==> config.mk <==
export PLATFORM = ihp-sg13g2
export DESIGN_NAME = jpeg_bitstream_packer
export DESIGN_NICKNAME = d
export VERILOG_FILES = /design/src/rtl/jpeg_enc_pkg.sv /design/src/rtl/jpeg_byte_stuffer.sv /design/src/rtl/jpeg_bitstream_packer.sv
export SDC_FILE = /design/constraint.sdc
export NUM_CORES = 1
export LEC_CHECK = 0
export BUFFER_PORTS_ARGS = -buffer_cell sg13g2_buf_4
export CAP_MARGIN = 10
export CORE_MARGIN = 24
export CORE_UTILIZATION = 50
export CTS_CLUSTER_SIZE = 6
export DETAILED_ROUTE_END_ITERATION = 10
export GPL_ROUTABILITY_DRIVEN = 0
export PLACE_DENSITY_LB_ADDON = 0.12
export RECOVER_POWER = 100
export SYNTH_ARGS = -nofsm -noshare
export SYNTH_HDL_FRONTEND = slang
export SYNTH_SLANG_ARGS = --single-unit
export TNS_END_PERCENT = 30
==> constraint.sdc <==
create_clock -name clock -period 2.45 [get_ports clock]
set_input_delay 0.1225 -clock clock [delete_from_list [all_inputs] [get_ports clock]]
set_output_delay 0.1225 -clock clock [all_outputs]
set_load 0.03 [all_outputs]
==> src/rtl/jpeg_enc_pkg.sv <==
// Shared types and constants for the JPEG entropy-coded segment path.
// Used by jpeg_bitstream_packer and jpeg_byte_stuffer.
package jpeg_enc_pkg;

    typedef enum logic [2:0] {
        RUN,
        FLUSH,
        EOI_FF,
        EOI_D9,
        DONE
    } packer_state_t;

    localparam logic [7:0] JPEG_MARKER_PREFIX = 8'hFF;
    localparam logic [7:0] JPEG_EOI           = 8'hD9;
    localparam logic [7:0] JPEG_STUFF         = 8'h00;

endpackage

==> src/rtl/jpeg_byte_stuffer.sv <==
// Output byte register with 0xFF/0x00 stuffing and marker byte insertion.
// Marker bytes requested through eoi_load are never stuffed.
module jpeg_byte_stuffer
    import jpeg_enc_pkg::*;
(
    input  logic       clock,
    input  logic       reset_n,
    input  logic       byte_avail,
    input  logic [7:0] acc_byte,
    input  logic       eoi_load,
    input  logic [7:0] eoi_byte,
    input  logic       out_ready,
    output logic       pop,
    output logic       load_en,
    output logic       out_valid,
    output logic [7:0] out_byte,
    output logic       stuff_pend
);

    assign load_en = !out_valid || out_ready;
    assign pop     = load_en && !eoi_load && !stuff_pend && byte_avail;

    always_ff @(posedge clock or negedge reset_n) begin
        if (!reset_n) begin
            out_valid  <= 1'b0;
            out_byte   <= 8'h00;
            stuff_pend <= 1'b0;
        end else if (load_en) begin
            if (eoi_load) begin
                out_byte  <= eoi_byte;
                out_valid <= 1'b1;
            end else if (stuff_pend) begin
                out_byte   <= JPEG_STUFF;
                out_valid  <= 1'b1;
                stuff_pend <= 1'b0;
            end else if (byte_avail) begin
                out_byte   <= acc_byte;
                out_valid  <= 1'b1;
                stuff_pend <= (acc_byte == JPEG_MARKER_PREFIX);
            end else begin
                out_valid <= 1'b0;
            end
        end
    end

endmodule

==> src/rtl/jpeg_bitstream_packer.sv <==
// MSB-first Huffman code packer for the JPEG entropy-coded segment.
// Define JPEG_PACKER_EOI_EN to append the FF D9 EOI marker on flush.
module jpeg_bitstream_packer
    import jpeg_enc_pkg::*;
#(
    parameter int ACC_WIDTH  = 64,
    parameter int CODE_WIDTH = 32
) (
    input  logic                  clock,
    input  logic                  reset_n,
    input  logic                  code_valid,
    output logic                  code_ready,
    input  logic [CODE_WIDTH-1:0] code_data,
    input  logic [5:0]            code_len,
    input  logic                  flush,
    output logic                  out_valid,
    input  logic                  out_ready,
    output logic [7:0]            out_byte,
    output logic                  busy,
    output logic                  done,
    output logic                  len_err
);

    localparam int CW = $clog2(ACC_WIDTH + 1);
    localparam logic [ACC_WIDTH-1:0] TOP_MASK =
        {8'hFF, {(ACC_WIDTH-8){1'b0}}};

`ifdef JPEG_PACKER_EOI_EN
    localparam packer_state_t DRAIN_NEXT = EOI_FF;
`else
    localparam packer_state_t DRAIN_NEXT = DONE;
`endif

    packer_state_t        state;
    logic [ACC_WIDTH-1:0] acc, acc_n, code_ext;
    logic [CW-1:0]        bit_cnt, cnt_n, base, len_eff, shamt;
    logic                 accept, pop, load_en, stuff_pend;
    logic                 drained, eoi_load;
    logic [7:0]           eoi_byte;

    assign code_ready = (state == RUN) &&
                        (bit_cnt <= CW'(ACC_WIDTH - CODE_WIDTH));
    assign accept     = code_valid && code_ready;
    assign len_eff    = (code_len > 6'(CODE_WIDTH)) ?
                        CW'(CODE_WIDTH) : CW'(code_len);
    assign code_ext   = ACC_WIDTH'(code_data) &
                        ((ACC_WIDTH'(1) << len_eff) - ACC_WIDTH'(1));
    assign base       = bit_cnt - (pop ? CW'(8) : CW'(0));
    assign shamt      = CW'(ACC_WIDTH) - base - len_eff;
    assign drained    = (bit_cnt == '0) && !stuff_pend && load_en;
    assign busy       = (bit_cnt != '0) || (state != RUN) ||
                        out_valid || stuff_pend;

`ifdef JPEG_PACKER_EOI_EN
    assign eoi_load = (state == EOI_FF) || (state == EOI_D9);
    assign eoi_byte = (state == EOI_FF) ? JPEG_MARKER_PREFIX : JPEG_EOI;
`else
    assign eoi_load = 1'b0;
    assign eoi_byte = JPEG_EOI;
`endif

    // New code lands just below the bits that remain after this cycle's pop
    always_comb begin
        acc_n = pop ? (acc << 8) : acc;
        cnt_n = base;
        if (accept) begin
            acc_n = acc_n | (code_ext << shamt);
            cnt_n = base + len_eff;
        end
        if (state == FLUSH && bit_cnt != '0 && bit_cnt < CW'(8)) begin
            acc_n = acc | ((TOP_MASK >> bit_cnt) & TOP_MASK);
            cnt_n = CW'(8);
        end
    end

    always_ff @(posedge clock or negedge reset_n) begin
        if (!reset_n) begin
            state   <= RUN;
            acc     <= '0;
            bit_cnt <= '0;
            done    <= 1'b0;
            len_err <= 1'b0;
        end else begin
            acc     <= acc_n;
            bit_cnt <= cnt_n;
            done    <= 1'b0;
            if (accept && code_len > 6'(CODE_WIDTH))
                len_err <= 1'b1;
            case (state)
                RUN: begin
                    if (flush) begin
                        if (drained && !accept) begin
                            state <= DRAIN_NEXT;
                            done  <= (DRAIN_NEXT == DONE);
                        end else begin
                            state <= FLUSH;
                        end
                    end
                end
                FLUSH: begin
                    if (drained) begin
                        state <= DRAIN_NEXT;
                        done  <= (DRAIN_NEXT == DONE);
                    end
                end
`ifdef JPEG_PACKER_EOI_EN
                EOI_FF: begin
                    if (load_en)
                        state <= EOI_D9;
                end
                EOI_D9: begin
                    if (load_en) begin
                        state <= DONE;
                        done  <= 1'b1;
                    end
                end
`endif
                DONE:    state <= RUN;
                default: state <= RUN;
            endcase
        end
    end

    jpeg_byte_stuffer u_stuffer (
        .clock      (clock),
        .reset_n    (reset_n),
        .byte_avail (bit_cnt >= CW'(8)),
        .acc_byte   (acc[ACC_WIDTH-1 -: 8]),
        .eoi_load   (eoi_load),
        .eoi_byte   (eoi_byte),
        .out_ready  (out_ready),
        .pop        (pop),
        .load_en    (load_en),
        .out_valid  (out_valid),
        .out_byte   (out_byte),
        .stuff_pend (stuff_pend)
    );

endmodule

==> impl_metrics.tcl <==
set metrics [dict create \
    pre_cts_ws_ns 0.217 \
    hold_path_class "primary input to asynchronous set/reset pin" \
    drt_wl_total_mm 35.8 \
    via_count 7999 \
    p_leak_nw 857 \
    diodes 0 \
    peakVddDrop_uv 16500 \
    status "finished with violations" \
    drc_errors 0 \
    ys_types 42 \
    first_pass_iters 5 \
    rows 44 \
    htree_levels 4 \
    grt_pass1_vias 8099 \
    path_clk_slew_ns 0.03 \
    timing.max_cap.violations 0 \
    synth_seq_cells 85 \
    slew_headroom_pct 81.0 \
    worst_setup_path_start_kind "flip-flop" \
    end_kind "flip-flop" \
    port_buffers 55 \
    clock_tree.root_cell "buf_8" \
    cts_tree "done" \
    core_um2 28300 \
    dr.first_iter.drc_count 697 \
    seq_area_frac_synth_pct 28.8 \
    drive_gt1_share_pct 8.31 \
    clk_latency_ns 0.31 \
    cp_max_fo 8 \
    fillers 1624 \
    placedCellCount 1088 \
    fmax_ghz 0.436 \
    numCtsBuffers 17 \
    drv_fanout 1 \
    dieArea_um2 47600 \
    syn_inst 992 \
    rsz0062_at_grt "no" \
    vias_per_cell 7.15 \
    failed_checks "max-fanout violations" \
    ios 56 \
    grt_max_degree 17 \
    die_h_um 218 \
    utilization_pct 56.3 \
    grt_antenna_before_repair 0 \
    grt_pass1_wl_mm 54.6 \
    clockBufferDepth 2 \
    fin_total_pwr_mw 10.4 \
    finalMaxSlewViolations 0 \
    worst_ep_required_time_ns 2.62 \
    syn2layout_area_growth_pct 10.0 \
    dpl.hpwl_mm 29.3 \
    p_per_area_nw_per_um2 653 \
    start_util_pct 51.2 \
    fin_nets 1153 \
    tap_cells 0 \
    syn-cell-area_um2 14500 \
    wl_per_cell_um 32.0 \
    yosysWarningCount 1 \
    grtUsageTotal_pct 9.91 \
    cts_num_sinks 85 \
    finalSetupViolations 0 \
    path_class "flip-flop to flip-flop" \
    syn-num-nets 1035 \
    overflow 0 \
    worst_slew_pin_slew_ns 0.477 \
    dieWidth_um 218 \
    syn_avg_cell_area_um2 14.6 \
    cp.arrival_ns 2.46 \
    post-route-min-period_ns 2.29 \
    period_share_pct 93.6 \
    setup_ws_ns 0.156 \
    layout.cells.non_filler 1119 \
    hold_violations 0 \
    tns_ns 0 \
    ant_nets 0 \
    finalClockSkew_ns 0.0117 \
]
what timing repair did:
item	CTS	global route
setup endpoints to repair	0	1
endpoints found under the hold margin	1	0
hold buffers	1	0
resized for setup	0	2
setup buffers	0	2
worst max-delay path: stages (launching register included):
cell      delay (ns)
dfrbpq_1        0.28
buf_1           0.20
xnor2_1         0.22
buf_1           0.19
buf_1           0.19
nand3_1         0.13
nand2_1         0.12
mux4_1          0.25
nor2_1          0.05
a21oi_1         0.25
a22oi_1         0.15
a22oi_1         0.11
per-stage QoR:
| step | hold slack [ns] | area, um^2 |
|---|---|---|
| after CTS | 0.00882 | 16000 |
| after global placement | 0.278 | 15200 |
| after floorplan | 0.220 | 14500 |
| after global routing | 0.141 | 15900 |
| after detailed placement | 0.278 | 15200 |
| final | 0.148 | 15900 |
registers in the layout, summed over array words and instances (netlist names):
register,count
len_err,1
u_stuffer.out_valid,1
done,1
acc,64
u_stuffer.out_byte,8
u_stuffer.stuff_pend,1
bit_cnt,7
state,2
cell usage after synthesis, drive strengths merged:
cell | number | share of area [%]
buf | 102 | 8.3
mux2 | 99 | 12
nand2 | 89 | 4.5
o21ai | 87 | 5.5
dfrbpq | 85 | 29
a21oi | 70 | 4.6
nor2 | 60 | 3.1
a21o | 44 | 3.9
and2 | 44 | 2.8
inv | 44 | 1.7
nand3 | 41 | 2.6
a22oi | 34 | 2.6
nor3 | 33 | 2.1
a221oi | 31 | 3.1
mux4 | 22 | 5.8
nand2b | 18 | 1.2
nor2b | 16 | 1.0
and3 | 14 | 1.2
nor4 | 12 | 0.98
xnor2 | 12 | 1.2
or2 | 11 | 0.69
nand4 | 7 | 0.53
or3 | 5 | 0.44
or4 | 5 | 0.50
nand3b | 3 | 0.26
xor2 | 3 | 0.30
and4 | 1 | 0.10
where the power goes:
part | internal [mW] | switching [mW]
Sequential | 2.70 | 0.253
Combinational | 2.75 | 3.23
Clock | 0.991 | 0.460
kinds of logic after synthesis:
group / after synthesis / share of synthesized area (%)
AOI/OAI and AO/OA: 266 / 19.6
DFF: 85 / 28.8
muxes: 121 / 18.2
xor gates and xnor gates: 15 / 1.51
and+or+nand+nor: 359 / 21.9
buffers and inverters: 146 / 9.96
worst paths after layout:
kind / startpoint / endpoint / slack [ns] / cells after the start
min reg2reg: len_err / len_err / 0.28 / 1
max: bit_cnt[0] / acc[61] / 0.16 / 11
min in group clock: out_ready / u_stuffer.stuff_pend / 0.18 / 4
max reg2reg: bit_cnt[0] / acc[61] / 0.16 / 11
max in group asynchronous: reset_n / acc[55] / 1.53 / 4
min: reset_n / acc[10] / 0.15 / 1
per-layer routing:
layer   GRT usage (%)  routed length [um]  up-vias
Metal3           16.7               16800      297
Metal1              -                   -     3885
Metal4          0.506                1950        2
Metal5              0                  18        -
Metal2           23.1               17000     3815
layout make-up:
cell class              count  area, um^2  share of cell area, %
repair buffers            201        1850                   11.6
inverters                  44         241                   1.52
clock inverters            11        59.9                  0.376
multi-input cells         761        8840                   55.6
flip-flops and latches     85        4170                   26.2
clock buffers              17         749                   4.71
placed cells by master, fill, tap and decap left out, types with 12 or more instances in the layout:
| master | count |
|---|---|
| buf_1 | 140 |
| mux2_1 | 98 |
| nand2_1 | 89 |
| o21ai_1 | 87 |
| dfrbpq_1 | 84 |
| a21oi_1 | 67 |
| nor2_1 | 59 |
| inv_1 | 54 |
| a21o_1 | 44 |
| and2_1 | 43 |
| buf_4 | 42 |
| nand3_1 | 41 |
| a22oi_1 | 34 |
| nor3_1 | 32 |
| a221oi_1 | 31 |
| mux4_1 | 22 |
| nand2b_1 | 17 |
| buf_16 | 16 |
| buf_2 | 15 |
| nor2b_1 | 14 |
| xnor2_1 | 12 |
No activity file was read; power rests on OpenSTA's default activity.
